$ cat src/rtl/mem_stage_lsu_pkg.sv
// Shared definitions for the MEM-stage load/store unit: funct3 size codes,
// FSM state encoding and the request snapshot held while an access is in flight.
package mem_stage_lsu_pkg;

  localparam int LSU_XLEN = 32;

  localparam logic [2:0] F3_B  = 3'b000;
  localparam logic [2:0] F3_H  = 3'b001;
  localparam logic [2:0] F3_W  = 3'b010;
  localparam logic [2:0] F3_BU = 3'b100;
  localparam logic [2:0] F3_HU = 3'b101;

  localparam logic [1:0] ST_IDLE     = 2'd0;
  localparam logic [1:0] ST_WAIT_GNT = 2'd1;
  localparam logic [1:0] ST_WAIT_RSP = 2'd2;

  typedef enum logic [1:0] {
    IDLE     = ST_IDLE,
    WAIT_GNT = ST_WAIT_GNT,
    WAIT_RSP = ST_WAIT_RSP
  } lsu_state_e;

  typedef struct packed {
    logic                we;
    logic [2:0]          funct3;
    logic [LSU_XLEN-1:0] addr;
    logic [LSU_XLEN-1:0] wdata;
    logic [4:0]          rd;
    logic                to_reg;
    logic                reg_write;
  } lsu_req_t;

  // Halfwords need an even address; words (and undefined sizes) need a 4-byte boundary.
  function automatic logic is_misaligned(input logic [2:0] funct3, input logic [1:0] a);
    logic mis;
    case (funct3)
      F3_B, F3_BU: mis = 1'b0;
      F3_H, F3_HU: mis = a[0];
      default:     mis = (a != 2'b00);
    endcase
    return mis;
  endfunction

endpackage

$ cat src/rtl/mem_stage_lsu_if.sv
// Data-memory request/response port: req/gnt handshake plus rvalid response.
interface mem_stage_lsu_if #(
  parameter int XLEN   = 32,
  parameter int ADDR_W = 32
);
  logic              req;
  logic              we;
  logic [3:0]        be;
  logic [ADDR_W-1:0] addr;
  logic [XLEN-1:0]   wdata;
  logic              gnt;
  logic              rvalid;
  logic [XLEN-1:0]   rdata;

  modport master (
    output req, we, be, addr, wdata,
    input  gnt, rvalid, rdata
  );

  modport slave (
    input  req, we, be, addr, wdata,
    output gnt, rvalid, rdata
  );
endinterface

$ cat src/rtl/mem_stage_lsu_load_align.sv
// Load data alignment: picks the addressed lane out of the raw read word and
// sign- or zero-extends it according to the access size.
module lsu_load_align
  import mem_stage_lsu_pkg::*;
#(
  parameter int XLEN = 32
) (
  input  logic [2:0]      funct3,
  input  logic [1:0]      offset,
  input  logic [XLEN-1:0] rdata,
  output logic [XLEN-1:0] data
);

  logic [XLEN-1:0]        lane;
  logic signed [XLEN-1:0] sext_b;
  logic signed [XLEN-1:0] sext_h;

  always_comb begin
    lane   = rdata >> {offset, 3'b000};
    sext_b = $signed(lane[7:0]);
    sext_h = $signed(lane[15:0]);
    case (funct3)
      F3_B:    data = sext_b;
      F3_H:    data = sext_h;
      F3_BU:   data = {{(XLEN-8){1'b0}}, lane[7:0]};
      F3_HU:   data = {{(XLEN-16){1'b0}}, lane[15:0]};
      default: data = lane;
    endcase
  end

endmodule

$ cat src/rtl/mem_stage_lsu.sv
// MEM-stage load/store unit: issues data-memory accesses, stalls the pipeline
// until the response arrives, and passes non-memory results straight through.
module mem_stage_lsu
  import mem_stage_lsu_pkg::*;
#(
  parameter int XLEN   = 32,
  parameter int ADDR_W = 32
) (
  input  logic              clk,
  input  logic              reset,
  input  logic              in_valid,
  input  logic              in_mem_read,
  input  logic              in_mem_write,
  input  logic [2:0]        in_funct3,
  input  logic [XLEN-1:0]   in_alu_result,
  input  logic [XLEN-1:0]   in_wdata,
  input  logic [4:0]        in_rd,
  input  logic              in_wb_ctrl_toReg,
  input  logic              in_wb_ctrl_regWrite,
  mem_stage_lsu_if.master   dmem,
  output logic              stall,
  output logic              out_valid,
  output logic              out_wb_ctrl_toReg,
  output logic              out_wb_ctrl_regWrite,
  output logic [4:0]        out_rd,
  output logic [XLEN-1:0]   out_alu_result,
  output logic [XLEN-1:0]   out_mem_rdata,
  output logic              misalign
);

  lsu_state_e      state_q, state_d;
  lsu_req_t        req_q, req_d;
  lsu_req_t        cur;
  logic            mem_op;
  logic            mis;
  logic [XLEN-1:0] load_data;

  lsu_load_align #(.XLEN(XLEN)) u_load_align (
    .funct3 (req_q.funct3),
    .offset (req_q.addr[1:0]),
    .rdata  (dmem.rdata),
    .data   (load_data)
  );

  always_comb begin
    mem_op = in_valid & (in_mem_read | in_mem_write);
    mis    = is_misaligned(in_funct3, in_alu_result[1:0]);

    // Request fields come from the live inputs on the issue cycle and from the snapshot afterwards.
    cur.we        = in_mem_write;
    cur.funct3    = in_funct3;
    cur.addr      = in_alu_result;
    cur.wdata     = in_wdata;
    cur.rd        = in_rd;
    cur.to_reg    = in_wb_ctrl_toReg;
    cur.reg_write = in_wb_ctrl_regWrite;
    if (state_q != IDLE) cur = req_q;

    state_d = state_q;
    req_d   = req_q;

    dmem.req   = 1'b0;
    dmem.we    = cur.we;
    dmem.addr  = {cur.addr[ADDR_W-1:2], 2'b00};
    case (cur.funct3[1:0])
      2'b00: begin
        dmem.be    = 4'b0001 << cur.addr[1:0];
        dmem.wdata = {4{cur.wdata[7:0]}};
      end
      2'b01: begin
        dmem.be    = 4'b0011 << cur.addr[1:0];
        dmem.wdata = {2{cur.wdata[15:0]}};
      end
      default: begin
        dmem.be    = 4'b1111;
        dmem.wdata = cur.wdata;
      end
    endcase

    stall                = 1'b0;
    out_valid            = 1'b0;
    out_wb_ctrl_toReg    = 1'b0;
    out_wb_ctrl_regWrite = 1'b0;
    out_rd               = '0;
    out_alu_result       = '0;
    out_mem_rdata        = '0;
    misalign             = 1'b0;

    case (state_q)
      IDLE: begin
        if (mem_op && !mis) begin
          dmem.req = 1'b1;
          stall    = 1'b1;
          req_d    = cur;
          state_d  = dmem.gnt ? WAIT_RSP : WAIT_GNT;
        end else if (in_valid) begin
          out_valid            = 1'b1;
          out_wb_ctrl_toReg    = in_wb_ctrl_toReg;
          out_wb_ctrl_regWrite = in_wb_ctrl_regWrite & ~mem_op;
          out_rd               = in_rd;
          out_alu_result       = in_alu_result;
          misalign             = mem_op;
        end
      end
      WAIT_GNT: begin
        dmem.req = 1'b1;
        stall    = 1'b1;
        if (dmem.gnt) state_d = WAIT_RSP;
      end
      WAIT_RSP: begin
        stall = 1'b1;
        if (dmem.rvalid) begin
          stall                = 1'b0;
          out_valid            = 1'b1;
          out_wb_ctrl_toReg    = req_q.to_reg;
          out_wb_ctrl_regWrite = req_q.reg_write;
          out_rd               = req_q.rd;
          out_alu_result       = req_q.addr;
          out_mem_rdata        = req_q.we ? '0 : load_data;
          state_d              = IDLE;
        end
      end
      default: state_d = IDLE;
    endcase

    // While reset is held every output is forced quiet, so nothing is issued from IDLE either.
    if (!reset) begin
      dmem.req             = 1'b0;
      dmem.we              = 1'b0;
      dmem.be              = '0;
      dmem.addr            = '0;
      dmem.wdata           = '0;
      stall                = 1'b0;
      out_valid            = 1'b0;
      out_wb_ctrl_toReg    = 1'b0;
      out_wb_ctrl_regWrite = 1'b0;
      out_rd               = '0;
      out_alu_result       = '0;
      out_mem_rdata        = '0;
      misalign             = 1'b0;
    end
  end

  always_ff @(posedge clk or negedge reset) begin
    if (!reset) begin
      state_q <= IDLE;
      req_q   <= '0;
    end else begin
      state_q <= state_d;
      req_q   <= req_d;
    end
  end

endmodule

$ cat src/flat_wrapper.sv
// flat-port wrapper written by rule: the top's interface ports become plain ports
module mem_stage_lsu_flat import mem_stage_lsu_pkg::*;
#(
  parameter int XLEN   = 32,
  parameter int ADDR_W = 32
)
  (clk, reset, in_valid, in_mem_read, in_mem_write, in_funct3, in_alu_result, in_wdata, in_rd, in_wb_ctrl_toReg, in_wb_ctrl_regWrite, stall, out_valid, out_wb_ctrl_toReg, out_wb_ctrl_regWrite, out_rd, out_alu_result, out_mem_rdata, misalign, dmem_req, dmem_we, dmem_be, dmem_addr, dmem_wdata, dmem_gnt, dmem_rvalid, dmem_rdata);
  mem_stage_lsu_if #(.XLEN(XLEN), .ADDR_W(ADDR_W)) dmem_i ();
  input  logic clk;
  input  logic reset;
  input  logic in_valid;
  input  logic in_mem_read;
  input  logic in_mem_write;
  input  logic [2:0] in_funct3;
  input  logic [XLEN-1:0] in_alu_result;
  input  logic [XLEN-1:0] in_wdata;
  input  logic [4:0] in_rd;
  input  logic in_wb_ctrl_toReg;
  input  logic in_wb_ctrl_regWrite;
  output logic stall;
  output logic out_valid;
  output logic out_wb_ctrl_toReg;
  output logic out_wb_ctrl_regWrite;
  output logic [4:0] out_rd;
  output logic [XLEN-1:0] out_alu_result;
  output logic [XLEN-1:0] out_mem_rdata;
  output logic misalign;
  output wire logic [$bits(dmem_i.req)-1:0] dmem_req;
  output wire logic [$bits(dmem_i.we)-1:0] dmem_we;
  output wire logic [$bits(dmem_i.be)-1:0] dmem_be;
  output wire logic [$bits(dmem_i.addr)-1:0] dmem_addr;
  output wire logic [$bits(dmem_i.wdata)-1:0] dmem_wdata;
  input wire logic [$bits(dmem_i.gnt)-1:0] dmem_gnt;
  input wire logic [$bits(dmem_i.rvalid)-1:0] dmem_rvalid;
  input wire logic [$bits(dmem_i.rdata)-1:0] dmem_rdata;
  assign dmem_req = dmem_i.req;
  assign dmem_we = dmem_i.we;
  assign dmem_be = dmem_i.be;
  assign dmem_addr = dmem_i.addr;
  assign dmem_wdata = dmem_i.wdata;
  assign dmem_i.gnt = dmem_gnt;
  assign dmem_i.rvalid = dmem_rvalid;
  assign dmem_i.rdata = dmem_rdata;
  mem_stage_lsu #(.XLEN(XLEN), .ADDR_W(ADDR_W)) u_core (.clk(clk), .reset(reset), .in_valid(in_valid), .in_mem_read(in_mem_read), .in_mem_write(in_mem_write), .in_funct3(in_funct3), .in_alu_result(in_alu_result), .in_wdata(in_wdata), .in_rd(in_rd), .in_wb_ctrl_toReg(in_wb_ctrl_toReg), .in_wb_ctrl_regWrite(in_wb_ctrl_regWrite), .dmem(dmem_i), .stall(stall), .out_valid(out_valid), .out_wb_ctrl_toReg(out_wb_ctrl_toReg), .out_wb_ctrl_regWrite(out_wb_ctrl_regWrite), .out_rd(out_rd), .out_alu_result(out_alu_result), .out_mem_rdata(out_mem_rdata), .misalign(misalign));
endmodule
$ cat config.mk
export PLATFORM = ihp-sg13g2
export DESIGN_NAME = mem_stage_lsu_flat
export DESIGN_NICKNAME = d
export VERILOG_FILES = /design/src/rtl/mem_stage_lsu_pkg.sv /design/src/rtl/mem_stage_lsu_if.sv /design/src/rtl/mem_stage_lsu_load_align.sv /design/src/rtl/mem_stage_lsu.sv /design/src/flat_wrapper.sv
export SDC_FILE = /design/constraint.sdc
export NUM_CORES = 1
export LEC_CHECK = 0
export ABC_AREA = 1
export BUFFER_PORTS_ARGS = -buffer_cell sg13g2_buf_2
export CAP_MARGIN = 20
export CORE_MARGIN = 20
export CORE_UTILIZATION = 40
export DETAILED_ROUTE_END_ITERATION = 7
export PLACE_DENSITY = 0.66
export SYNTH_ARGS = -nofsm -noshare
export SYNTH_HDL_FRONTEND = slang
export SYNTH_SLANG_ARGS = --single-unit
$ cat constraint.sdc
create_clock -name clk -period 1.27 [get_ports clk]
set_input_delay 0.127 -clock clk [delete_from_list [all_inputs] [get_ports clk]]
set_output_delay 0.127 -clock clk [all_outputs]
set_load 0.1 [all_outputs]
==> results of run 1 <==
-- power by group --
part	internal (mW)	switching [mW]
Clock	2.00	0.891
Sequential	4.77	0.573
Combinational	8.96	9.55
Total	15.7	11.0
-- metal layers --
layer / share of wire (%) / global-route usage [%] / up-vias
Metal3: 39 / 18.7 / 533
Metal2: 53 / 35.0 / 4291
Metal4: 7.4 / 0.484 / 15
Metal5: 0.19 / 0 / -
Metal1: - / - / 4104
-- metrics by stage --
step	power [mW]	instance area, um2	worst slack (ns)	utilization, %	TNS (ns)
after floorplan	13.5	12000	-0.222	-	-0.838
after global placement	19.5	20000	-0.0347	73.3	-0.152
after detailed placement	19.8	20000	-0.0613	73.3	-0.604
after CTS	25.4	23100	-0.298	84.6	-27.99
after global routing	27.7	23900	-0.436	87.5	-46.27
final	26.7	23900	-0.344	87.5	-32.61
-- cell usage in the layout (no fill, tap or decap), drive strengths merged --
cell type	n
a21oi	100
buf	560
dfrbpq	77
dlygate4sd3	3
inv	100
mux2	14
nand2	230
nand2b	17
nand3	32
nand3b	1
nand4	39
nor2	82
nor2b	43
nor3	11
nor4	1
o21ai	124
tielo	2
-- sequential cells by signal, indices dropped and copies added, names as in the netlist --
register,count
u_core.state_q,2
u_core.req_q,75
-- logic make-up (layout without fill, tap and decap cells) --
family / count (synthesis) / in the layout / synth area share, %
AOI/OAI and AO/OA: 224 / 224 / 17.9
and+or+nand+nor: 456 / 456 / 33.0
other: 1 / 2 / 0.0639
buffers and inverters: 178 / 663 / 13.7
DFF: 77 / 77 / 33.2
muxes: 14 / 14 / 2.24
-- worst min-delay path, delay by kind of cell --
kind                   cells  cell delay [ns]
AOI/OAI and AO/OA          1             0.06
buffers and inverters      2             0.09
-- what timing repair did --
item | CTS | global route
endpoints found under the hold margin | 2 | 1
setup buffers | 106 | 50
endpoints found under the setup margin | 142 | 201
pin swaps | 104 | 95
hold buffers | 2 | 1
gates resized for setup | 209 | 125
-- final cells by class --
cell class / count / area [um2]
Tie cell: 2 / 14.5
Multi-Input combinational cell: 694 / 6970
Fill cell: 750 / 3420
Clock buffer: 29 / 836
Inverter: 97 / 601
Sequential cell: 77 / 3780
Timing Repair Buffer: 534 / 11700
Clock inverter: 3 / 16.3
-- worst max-delay path by stage --
stage                      start                   end  slack (ns)  cells past startpoint
3_5_place_dp   u_core.state_q[1]        dmem_wdata[26]       -0.06                      9
5_1_grt        u_core.state_q[0]        dmem_wdata[23]       -0.44                     11
3_3_place_gp   u_core.state_q[1]        dmem_wdata[30]       -0.03                      9
6_report       u_core.state_q[0]        dmem_wdata[23]       -0.34                     11
4_1_cts        u_core.state_q[0]        dmem_wdata[24]       -0.30                      9
2_1_floorplan  u_core.state_q[0]  out_wb_ctrl_regWrite       -0.22                      5
==> results.rst, run 1 <==
.. list-table::
   :header-rows: 1

   * - Metric
     - Value
   * - Run status
     - complete, but fails checks
   * - Failing checks
     - max-fanout violations, negative setup slack
   * - Crit Reg-Reg Startpoint
     - u_core.state_q[0]
   * - Library cell with the highest instance count after synthesis
     - nand2_1
   * - Routed length on Metal2
     - roughly 24 mm
   * - Number of sinks handled by clock tree synthesis
     - 77
   * - Routed Metal3 length
     - 18.1 mm
   * - Min Tclk post-route
     - 1.61 ns
   * - Number of antenna violations at the first check in global routing
     - 0
   * - CP Data Arrival Time
     - between 1 and 1.5 ns
   * - Distinct cell type count of the synthesized netlist
     - 26
   * - Biggest area consumer among synthesized cells
     - dfrbpq_1
   * - Worst-case setup margin in the final layout
     - -0.344 ns
   * - Hold Path End
     - u_core.req_q[5]
   * - Required time of the worst setup path
     - 1.14 ns
   * - Max Freq
     - between 600 and 700 MHz
   * - CTS tree
     - built
   * - Slowest CP cell
     - dfrbpq_2
   * - Width of the chip
     - 209 um
   * - Worst-case reg-to-reg path depth
     - 17
   * - Gate Count Post-Synth
     - between 900 and 1k
   * - Worst hold slack
     - approximately 0.016 ns
   * - HP Class
     - in -> reg
   * - Core region area
     - 27300 um2
   * - Yosys top cell area share
     - 33.2%
   * - Number of flip-flops and latches in the synthesized netlist
     - between 70 and 80
   * - First-pass GRT wire length
     - 63.7 mm
   * - Longest Clk Path Bufs
     - 2
   * - Residual overflow from global routing
     - 0
   * - Endpoint kind of the worst setup timing path
     - output pin
   * - Clock insertion delay at the later pin of the skew report
     - 0.30 ns
   * - Critical R2R Capture
     - u_core.req_q[30]
   * - Final nets
     - 1536
   * - Clock buffer count from CTS
     - 17
   * - Slew at the pin closest to its max-slew limit
     - 0.265 ns
   * - Number of non-filler instances in the completed layout
     - 1436
   * - Height of the die
     - between 200 and 250 um
   * - Count of final setup violators
     - 144
   * - First DRT Iteration DRCs
     - 920
   * - Cell area after technology mapping
     - 11400 um2
   * - Source of the worst hold timing path
     - in_rd[3]
   * - CTS clk-pin slew, worst paths
     - 0.03 ns
   * - Largest fanout on the critical path
     - 7
   * - Share of synthesized area occupied by flip-flops and latches
     - 33.2%
   * - CP Buf/Inv Count
     - 6
   * - Commonest cells in the synthesized netlist
     - nand2_1 (226), o21ai_1 (124), a21oi_1 (100), inv_1 (91), nor2_1 (78)
   * - Total wirelength of the detailed-routed design
     - 45.8 mm
   * - Total GRT Usage
     - 13.1%
   * - Well-tap cell count
     - 0
   * - Mean instance size in the synthesized netlist
     - 12.0 um2
   * - Layout cell share with drive strength beyond 1
     - 47.3%
   * - Synth warn
     - 1
   * - CP startpoint kind
     - flip-flop
   * - Number of placed instances, taps included
     - about 1.3k
   * - Peak ir drop on the vdd network
     - around 0.018 V
   * - Starting density of the core
     - 41.6%
   * - Total length of routed Metal4 wires
     - ~3.4 mm
   * - Vias in the first global route
     - 8465
   * - Layout-stage area growth over the synthesis result
     - 110%
   * - Via count
     - 8943
   * - Maximum level of the CTS H-tree
     - 4
   * - Critical Path Most Common Cell
     - buf_16
   * - Hold Path Cell Cnt
     - 3
   * - Routed length per instance
     - approximately 32 um
   * - Top post-synthesis cells by area
     - dfrbpq_1 (33%), nand2_1 (14%), o21ai_1 (9.9%)
   * - Register-to-register path setup slack
     - -0.23 ns
   * - Unrepaired setup endpoints after global routing
     - yes
   * - Slew Limit Fails
     - 0
   * - Pin count of the biggest net entering global routing
     - 17
   * - Number of antenna-violating nets in the routed design
     - 0
   * - Number of rows created at floorplan
     - 43
   * - Max-fanout violation count
     - 1
   * - Number of maximum-capacitance constraint violations
     - 0
   * - Diodes inserted
     - 0
   * - Total power per unit cell area
     - 1120 nW/um2
   * - Highest cell delay on the worst timing path
     - 0.19 ns
   * - Kind of cell with the highest combined delay on the critical path
     - buffers and inverters
   * - Worst-case clock skew
     - 0.00643 ns
   * - Top-level I/O count
     - 257
   * - Final clock period utilization by the worst path
     - 127%
   * - DRC violations left
     - 0
   * - First-pass detailed-route iteration total
     - 5
   * - Worst Setup Path Type
     - reg -> out
   * - Routability Congestion
     - 0.590
   * - Post-detailed-placement half-perimeter wirelength
     - 30.7 mm
   * - Critical path, cell by cell
     - nor2_2 > buf_2 > buf_8 > buf_16 > buf_16 > nand2_2 > o21ai_1 > buf_1 > o21ai_1 > a21oi_2 > buf_16
   * - Final hold viol count
     - 0
   * - Static Leak
     - about 630 nW
   * - Die outline area
     - 43500 um2
   * - Most common flop cell mapped by yosys
     - dfrbpq_1
   * - Rel. slew slack
     - 89.4%
   * - Average vias per placed instance
     - 6.23
   * - I/O Buffers
     - 254
   * - Clock Tree Root
     - buf_8
Power figures use the tool's default switching activity.
==> run 2: changes to the inputs <==
--- a/config.mk
+++ b/config.mk
@@ -12,6 +12,7 @@
 export CORE_UTILIZATION = 40
 export DETAILED_ROUTE_END_ITERATION = 7
 export PLACE_DENSITY = 0.66
+export REMOVE_ABC_BUFFERS = 1
 export SYNTH_ARGS = -nofsm -noshare
 export SYNTH_HDL_FRONTEND = slang
 export SYNTH_SLANG_ARGS = --single-unit
==> run 2 against run 1 <==
Via count shrank 11%. Clock skew shrank 0.0014 ns. The run still ends with max-fanout violations, negative setup slack unresolved. Global-route usage shrank 1.7 points. Highest routed layer unchanged. First-iteration DRC count shrank 40%. Final area shrank 8.4%.
==> results.rst, run 2 (synthesized netlist as in run 1, its figures left out) <==
.. list-table::
   :header-rows: 1

   * - Metric
     - Value
   * - Final design area excluding fillers
     - 21900 um2 (was 23900 um2)
   * - Diodes inserted
     - 0 (unchanged)
   * - Maximum level of the CTS H-tree
     - 4 (unchanged)
   * - Worst Setup Path Type
     - reg -> out (unchanged)
   * - Most common library cell in the layout ignoring fill and taps
     - nand2_1 (was buf_16)
   * - Register-to-register path setup slack
     - 0.05 ns (was -0.23 ns)
   * - Sequential share of power
     - 21.5% (was 20.0%)
   * - Commonest non-fill, non-tap cells in the layout
     - nand2_1 (193), buf_16 (161), buf_2 (152) (was buf_16 (188), buf_1 (153), buf_2 (150))
   * - Endpoint kind of the worst setup timing path
     - output pin (unchanged)
   * - Required time of the worst setup path
     - 1.14 ns (about the same)
   * - CP Buf/Inv Count
     - 5 (was 6)
   * - First-pass GRT wire length
     - 56.1 mm (was 63.7 mm)
   * - Final nets
     - 1478 (was 1536)
   * - Well-tap cell count
     - 0 (unchanged)
   * - Internal power consumption
     - 14.2 mW (was 15.7 mW)
   * - Layout-stage area growth over the synthesis result
     - 92.5% (was 110%)
   * - Power share of the clock group
     - 11.2% (was 10.8%)
   * - Net switching fraction of the power
     - 41.5% (was 41.2%)
   * - Hold Path Cell Cnt
     - 3 (unchanged)
   * - Slowest CP cell
     - dfrbpq_2 (unchanged)
   * - Final hold viol count
     - 0 (unchanged)
   * - Vias in the first global route
     - 7777 (was 8465)
   * - I/O Buffers
     - 254 (unchanged)
   * - Critical path, cell by cell
     - nor2_2 > buf_8 > nand2_2 > o21ai_1 > buf_4 > buf_2 > nand3_1 > buf_2 > nand2_2 > nor2b_2 > nor2b_2 > buf_16 (was nor2_2 > buf_2 > buf_8 > buf_16 > buf_16 > nand2_2 > o21ai_1 > buf_1 > o21ai_1 > a21oi_2 > buf_16)
   * - Filler cell count in the final layout
     - 1027 (was 750)
   * - Run status
     - complete, but fails checks (unchanged)
   * - Largest registers in the final layout
     - u_core.req_q: 75 flops, u_core.state_q: 2 flops (unchanged)
   * - Crit Reg-Reg Startpoint
     - u_core.state_q[0] (unchanged)
   * - Longest Clk Path Bufs
     - 2 (unchanged)
   * - Multi-input gate area in the final layout
     - 6640 um2 (was 6970 um2)
   * - Number of non-filler instances in the completed layout
     - 1366 (was 1436)
   * - Top-level I/O count
     - 257 (unchanged)
   * - Number of antenna violations at the first check in global routing
     - 0 (unchanged)
   * - Number of sinks handled by clock tree synthesis
     - 77 (unchanged)
   * - Number of placed instances, taps included
     - 1322 (was 1287)
   * - DRC violations left
     - 0 (unchanged)
   * - Slew at the pin closest to its max-slew limit
     - 0.256 ns (was 0.265 ns)
   * - Highest cell delay on the worst timing path
     - 0.19 ns (about the same)
   * - Clock buffer count from CTS
     - 17 (unchanged)
   * - HP Class
     - in -> reg (unchanged)
   * - Worst-case clock skew
     - 0.00500 ns (was 0.00643 ns)
   * - Max Freq
     - 625 MHz (was 620 MHz)
   * - Total of hold buffers inserted after clock tree synthesis
     - 0 (was 2)
   * - Total wirelength of the detailed-routed design
     - 38.3 mm (was 45.8 mm)
   * - Hold Path End
     - u_core.req_q[73] (was u_core.req_q[5])
   * - FF/Latch Area
     - 3780 um2 (about the same)
   * - Max-fanout violation count
     - 1 (unchanged)
   * - Height of the die
     - 209 um (unchanged)
   * - CTS tree
     - built (unchanged)
   * - First DRT Iteration DRCs
     - 552 (was 920)
   * - Unrepaired setup endpoints after global routing
     - yes (unchanged)
   * - Worst-case reg-to-reg path depth
     - 9 (was 17)
   * - CP Data Arrival Time
     - 1.47 ns (was 1.49 ns)
   * - Net switching power
     - 10.0 mW (was 11.0 mW)
   * - Final clock period utilization by the worst path
     - 126% (was 127%)
   * - Flip-flop count of the largest register after layout
     - 75 (unchanged)
   * - Layout cell share with drive strength beyond 1
     - 40.3% (was 47.3%)
   * - Total GRT Usage
     - 11.3% (was 13.1%)
   * - Width of the chip
     - 209 um (unchanged)
   * - Routed length on Metal2
     - 20.3 mm (was 24.2 mm)
   * - Post-detailed-placement half-perimeter wirelength
     - 30.3 mm (was 30.7 mm)
   * - Via count
     - 7974 (was 8943)
   * - Largest register by flop count
     - u_core.req_q (unchanged)
   * - Starting density of the core
     - 41.6% (unchanged)
   * - Number of maximum-capacitance constraint violations
     - 0 (unchanged)
   * - Rel. slew slack
     - 89.8% (was 89.4%)
   * - Worst-case setup margin in the final layout
     - -0.329 ns (was -0.344 ns)
   * - Largest fanout on the critical path
     - 7 (unchanged)
   * - Total placed instance area
     - 19700 um2 (was 20000 um2)
   * - Routed length per instance
     - 28.0 um (was 31.9 um)
   * - Average vias per placed instance
     - 5.84 (was 6.23)
   * - Number of rows created at floorplan
     - 43 (unchanged)
   * - Routability Congestion
     - 0.550 (was 0.590)
   * - Critical R2R Capture
     - u_core.req_q[35] (was u_core.req_q[30])
   * - Total length of routed Metal4 wires
     - 1.72 mm (was 3.37 mm)
   * - Kind of cell with the highest combined delay on the critical path
     - buffers and inverters (unchanged)
   * - Total power per unit cell area
     - 1110 nW/um2 (was 1120 nW/um2)
   * - Die outline area
     - 43500 um2 (unchanged)
   * - First-pass detailed-route iteration total
     - 5 (unchanged)
   * - Clock insertion delay at the later pin of the skew report
     - 0.29 ns (was 0.30 ns)
   * - Failing checks
     - max-fanout violations, negative setup slack (unchanged)
   * - CTS clk-pin slew, worst paths
     - 0.03 ns (about the same)
   * - Comb power frac
     - 67.3% (was 69.2%)
   * - Routed Metal3 length
     - 16.3 mm (was 18.1 mm)
   * - Count of final setup violators
     - 142 (was 144)
   * - Pin count of the biggest net entering global routing
     - 17 (unchanged)
   * - Design Power
     - 24.2 mW (was 26.7 mW)
   * - Core region area
     - 27300 um2 (unchanged)
   * - Source of the worst hold timing path
     - in_funct3[2] (was in_rd[3])
   * - Final Core Density
     - 80.1% (was 87.5%)
   * - Number of antenna-violating nets in the routed design
     - 0 (unchanged)
   * - Peak ir drop on the vdd network
     - 0.0567 V (was 0.0176 V)
   * - Slew Limit Fails
     - 0 (unchanged)
   * - CP startpoint kind
     - flip-flop (unchanged)
   * - Static Leak
     - 679 nW (was 629 nW)
   * - Clock Tree Root
     - buf_8 (unchanged)
   * - Residual overflow from global routing
     - 0 (unchanged)
   * - Min Tclk post-route
     - 1.60 ns (was 1.61 ns)
==> run 2: cell types whose count changed in the layout (fill, tap and decap cells not counted), moves of 6 or more <==
cell	change
buf_1	-38
buf_16	-27
buf_8	-6
inv_1	+7
nand2_1	+63
nand2_2	-63
nor2_1	+16
nor2_2	-16
==> run 2: area by class of cell <==
cell class | count | area share (%)
Clock buffer | 17 | 3.43
Sequential cell | 77 | 17.3
Timing Repair Buffer | 476 | 46.2
Clock inverter | 3 | 0.0747
Tie cell | 2 | 0.0664
Multi-Input combinational cell | 694 | 30.4
Inverter | 97 | 2.60
==> run 2: per-layer routing <==
metal | GRT usage [%] | vias up | share of wire [%]
Metal5 | 0 | - | 0.013
Metal4 | 0.299 | 4 | 4.5
Metal3 | 16.8 | 314 | 43
Metal2 | 29.7 | 3691 | 53
Metal1 | - | 3965 | -
==> run 2: tightest hold or removal path: cells and delay by family <==
family,cells,cell delay [ns]
buf+inv,1,0.06
simple gates,1,0.06
compound gates,1,0.03
==> run 2: power by group through the flow <==
stage / Combinational [mW] / Sequential, mW / Clock (mW)
2_1_floorplan: 6.76 / 5.28 / 0
3_3_place_gp: 14.1 / 5.18 / 0
3_5_place_dp: 14.3 / 5.21 / 0
4_1_cts: 15.7 / 5.20 / 2.76
5_1_grt: 17.0 / 5.28 / 2.84
6_report: 16.3 / 5.20 / 2.72
==> run 2: worst max path at each step <==
stage | slack [ns] | endpoint | startpoint | cells after the start
after floorplan | -6.16 | dmem_req | u_core.state_q[0] | 3
after CTS | -0.28 | dmem_wdata[11] | u_core.state_q[1] | 8
after global routing | -0.43 | dmem_wdata[27] | u_core.state_q[0] | 11
after detailed placement | -0.11 | dmem_wdata[8] | u_core.state_q[0] | 7
after global placement | -0.08 | dmem_wdata[15] | u_core.state_q[0] | 8
final | -0.33 | dmem_wdata[30] | u_core.state_q[0] | 12
==> run 2: timing repair <==
action,4_1_cts,5_1_grt
setup buffers,17,12
setup endpoints to repair,146,173
pin swaps,41,32
gates resized for setup,192,60
==> run 2: metrics by stage <==
| stage | setup slack [ns] | hold WS [ns] | TNS [ns] |
|---|---|---|---|
| after global routing | -0.429 | 0.00282 | -42.77 |
| after global placement | -0.0845 | 0.278 | -1.94 |
| after floorplan | -6.16 | 0.224 | -645.31 |
| final | -0.329 | 0.0184 | -29.21 |
| after CTS | -0.277 | 0.00557 | -28.94 |
| after detailed placement | -0.113 | 0.284 | -5.81 |
==> run 3: changes to the inputs <==
--- a/config.mk
+++ b/config.mk
@@ -11,6 +11,7 @@
 export CORE_MARGIN = 20
 export CORE_UTILIZATION = 40
 export DETAILED_ROUTE_END_ITERATION = 7
+export HOLD_SLACK_MARGIN = 0.1
 export PLACE_DENSITY = 0.66
 export REMOVE_ABC_BUFFERS = 1
 export SYNTH_ARGS = -nofsm -noshare
==> run 3 against run 2 <==
Sequential cell count unchanged. Clock skew about the same. Die area unchanged. Critical endpoint is now dmem_wdata[27]. Sequential share of layout area decreased by 1.3 points. Fmax decreased by 4.4%. Routed wire length increased by 16%. Worst hold slack improved by 0.11 ns. Worst setup slack got worse by 0.074 ns. The run still ends with max-fanout violations, negative setup slack unresolved. Core utilization increased by 6.4 points.
==> results.rst, run 3 (synthesized netlist as in run 1, its figures left out) <==
.. list-table::
   :header-rows: 1

   * - Metric
     - Value
   * - Run status
     - complete, but fails checks (unchanged)
   * - Failing checks
     - max-fanout violations, negative setup slack (unchanged)
   * - Well-tap cell count
     - 0 (unchanged)
   * - Peak ir drop on the vdd network
     - 0.0319 V (was 0.0567 V)
   * - Worst Setup Path Type
     - reg -> out (unchanged)
   * - Final hold viol count
     - 0 (unchanged)
   * - Rel. slew slack
     - 89.8% (about the same)
   * - Number of antenna-violating nets in the routed design
     - 0 (unchanged)
   * - Number of placed instances, taps included
     - 1322 (unchanged)
   * - First-pass detailed-route iteration total
     - 4 (was 5)
   * - Number of non-filler instances in the completed layout
     - 1436 (was 1366)
   * - Number of sinks handled by clock tree synthesis
     - 77 (unchanged)
   * - Min Tclk post-route
     - 1.67 ns (was 1.60 ns)
   * - Total GRT Usage
     - 12.0% (was 11.3%)
   * - Layout cell share with drive strength beyond 1
     - 41.5% (was 40.3%)
   * - Largest fanout on the critical path
     - 7 (unchanged)
   * - Worst-case reg-to-reg path depth
     - 10 (was 9)
   * - CP Data Arrival Time
     - 1.55 ns (was 1.47 ns)
   * - Most common library cell in the layout ignoring fill and taps
     - buf_16 (was nand2_1)
   * - HP Class
     - in -> reg (unchanged)
   * - CTS tree
     - built (unchanged)
   * - Unrepaired setup endpoints after global routing
     - yes (unchanged)
   * - First DRT Iteration DRCs
     - 681 (was 552)
   * - Number of maximum-capacitance constraint violations
     - 0 (unchanged)
   * - Final Core Density
     - 86.5% (was 80.1%)
   * - Layout-stage area growth over the synthesis result
     - 108% (was 92.5%)
   * - CP startpoint kind
     - flip-flop (unchanged)
   * - Routed length per instance
     - 31.0 um (was 28.0 um)
   * - Routability Congestion
     - 0.550 (unchanged)
   * - Clock insertion delay at the later pin of the skew report
     - 0.29 ns (about the same)
   * - Maximum level of the CTS H-tree
     - 4 (unchanged)
   * - Number of rows created at floorplan
     - 43 (unchanged)
   * - Diodes inserted
     - 0 (unchanged)
   * - Average vias per placed instance
     - 6.19 (was 5.84)
   * - Worst-case setup margin in the final layout
     - -0.404 ns (was -0.329 ns)
   * - Setup tns final
     - -38.49 ns (was -29.21 ns)
   * - Top-level I/O count
     - 257 (unchanged)
   * - Width of the chip
     - 209 um (unchanged)
   * - Core region area
     - 27300 um2 (unchanged)
   * - Slew at the pin closest to its max-slew limit
     - 0.255 ns (was 0.256 ns)
   * - Clock buffer count from CTS
     - 17 (unchanged)
   * - Final nets
     - 1548 (was 1478)
   * - Residual overflow from global routing
     - 0 (unchanged)
   * - Critical R2R Capture
     - u_core.req_q[45] (was u_core.req_q[35])
   * - Commonest non-fill, non-tap cells in the layout
     - buf_16 (182), nand2_1 (164), buf_2 (152) (was nand2_1 (193), buf_16 (161), buf_2 (152))
   * - Final clock period utilization by the worst path
     - 132% (was 126%)
   * - Longest Clk Path Bufs
     - 2 (unchanged)
   * - Required time of the worst setup path
     - 1.14 ns (about the same)
   * - Largest register by flop count
     - u_core.req_q (unchanged)
   * - Timing startpoint of the critical path
     - u_core.state_q[1] (was u_core.state_q[0])
   * - Number of antenna violations at the first check in global routing
     - 0 (unchanged)
   * - Post-detailed-placement half-perimeter wirelength
     - 30.3 mm (unchanged)
   * - Source of the worst hold timing path
     - in_wdata[21] (was in_funct3[2])
   * - Endpoint kind of the worst setup timing path
     - output pin (unchanged)
   * - Starting density of the core
     - 41.6% (unchanged)
   * - Hold Path Cell Cnt
     - 5 (was 3)
   * - DRC violations left
     - 0 (unchanged)
   * - Max Freq
     - 598 MHz (was 625 MHz)
   * - Clock Tree Root
     - buf_8 (unchanged)
   * - Worst-case clock skew
     - 0.00507 ns (was 0.00500 ns)
   * - Count of final setup violators
     - 168 (was 142)
   * - Largest registers in the final layout
     - u_core.req_q: 75 flops, u_core.state_q: 2 flops (unchanged)
   * - Vias in the first global route
     - 8073 (was 7777)
   * - Die outline area
     - 43500 um2 (unchanged)
   * - Register-to-register path setup slack
     - -0.06 ns (was 0.05 ns)
   * - Static Leak
     - 640 nW (was 679 nW)
   * - Pre-CTS WS
     - -0.113 ns (unchanged)
   * - Slew Limit Fails
     - 0 (unchanged)
   * - Design Power
     - 25.9 mW (was 24.2 mW)
   * - Worst setup path endpoint
     - dmem_wdata[27] (was dmem_wdata[30])
   * - I/O Buffers
     - 254 (unchanged)
   * - First-pass GRT wire length
     - 59.2 mm (was 56.1 mm)
   * - Total power per unit cell area
     - 1100 nW/um2 (was 1110 nW/um2)
   * - Crit Reg-Reg Startpoint
     - u_core.state_q[1] (was u_core.state_q[0])
   * - CTS clk-pin slew, worst paths
     - 0.03 ns (about the same)
   * - Pin count of the biggest net entering global routing
     - 17 (unchanged)
   * - Flip-flop count of the largest register after layout
     - 75 (unchanged)
   * - Total wirelength of the detailed-routed design
     - 44.6 mm (was 38.3 mm)
   * - Max-fanout violation count
     - 1 (unchanged)
   * - Height of the die
     - 209 um (unchanged)
   * - Via count
     - 8883 (was 7974)
==> run 3: changes by cell type in the layout (fill, tap and decap cells not counted), moves of 8 or more <==
cell,delta
dlygate4sd3_1,+41
buf_16,+21
buf_1,+17
buf_4,-8
nand2_2,+29
nand2_1,-29
==> run 3: final cells by class <==
type / instances / area (um2)
clock buffers: 17 / 749
clock inverters: 3 / 16.3
fillers: 780 / 3690
inverters: 97 / 575
multi-input cells: 694 / 6770
flip-flops and latches: 77 / 3780
tie cells: 2 / 14.5
repair buffers: 546 / 11700
==> run 3: power by group <==
group	total [mW]	internal [mW]	switching, mW
clock network	2.76	1.89	0.867
registers	5.26	4.77	0.491
logic	17.9	8.55	9.32
==> run 3: per-layer routing <==
metal,share of wire (%),routed length [um],track usage (%)
Metal5,0.083,37,0
Metal4,7.4,3310,0.546
Metal3,40,17600,17.2
Metal2,53,23600,31.9
==> run 3: through the flow <==
step / hold WS, ns / instance area, um2
final: 0.130 / 23600
after global routing: 0.120 / 23600
after CTS: 0.101 / 22300
after detailed placement: 0.284 / 19700
after global placement: 0.278 / 19700
after floorplan: 0.224 / 10400
==> run 3: worst min path at each step <==
| stage | to | slack [ns] |
|---|---|---|
| 2_1_floorplan | u_core.req_q[0] | 0.22 |
| 3_3_place_gp | u_core.req_q[9] | 0.28 |
| 3_5_place_dp | u_core.req_q[9] | 0.28 |
| 4_1_cts | u_core.req_q[24] | 0.10 |
| 5_1_grt | u_core.req_q[28] | 0.12 |
| 6_report | u_core.req_q[28] | 0.13 |
==> run 3: repair_timing <==
item | CTS | global route
hold buffers | 41 | 0
gates resized for setup | 192 | 148
hold endpoints to repair | 41 | 0
pin swaps | 41 | 76
setup buffers | 17 | 42
setup endpoints to repair | 146 | 174
==> run 3: critical path, cell delays in order, from the launching register on <==
cell,delay (ns)
dfrbpq_2,0.20
nor2_2,0.09
buf_1,0.13
buf_8,0.10
buf_8,0.08
nor2b_1,0.04
nor2_1,0.09
nand3_1,0.13
buf_1,0.11
nand2_2,0.03
nor2b_1,0.05
nor2b_2,0.10
buf_16,0.11
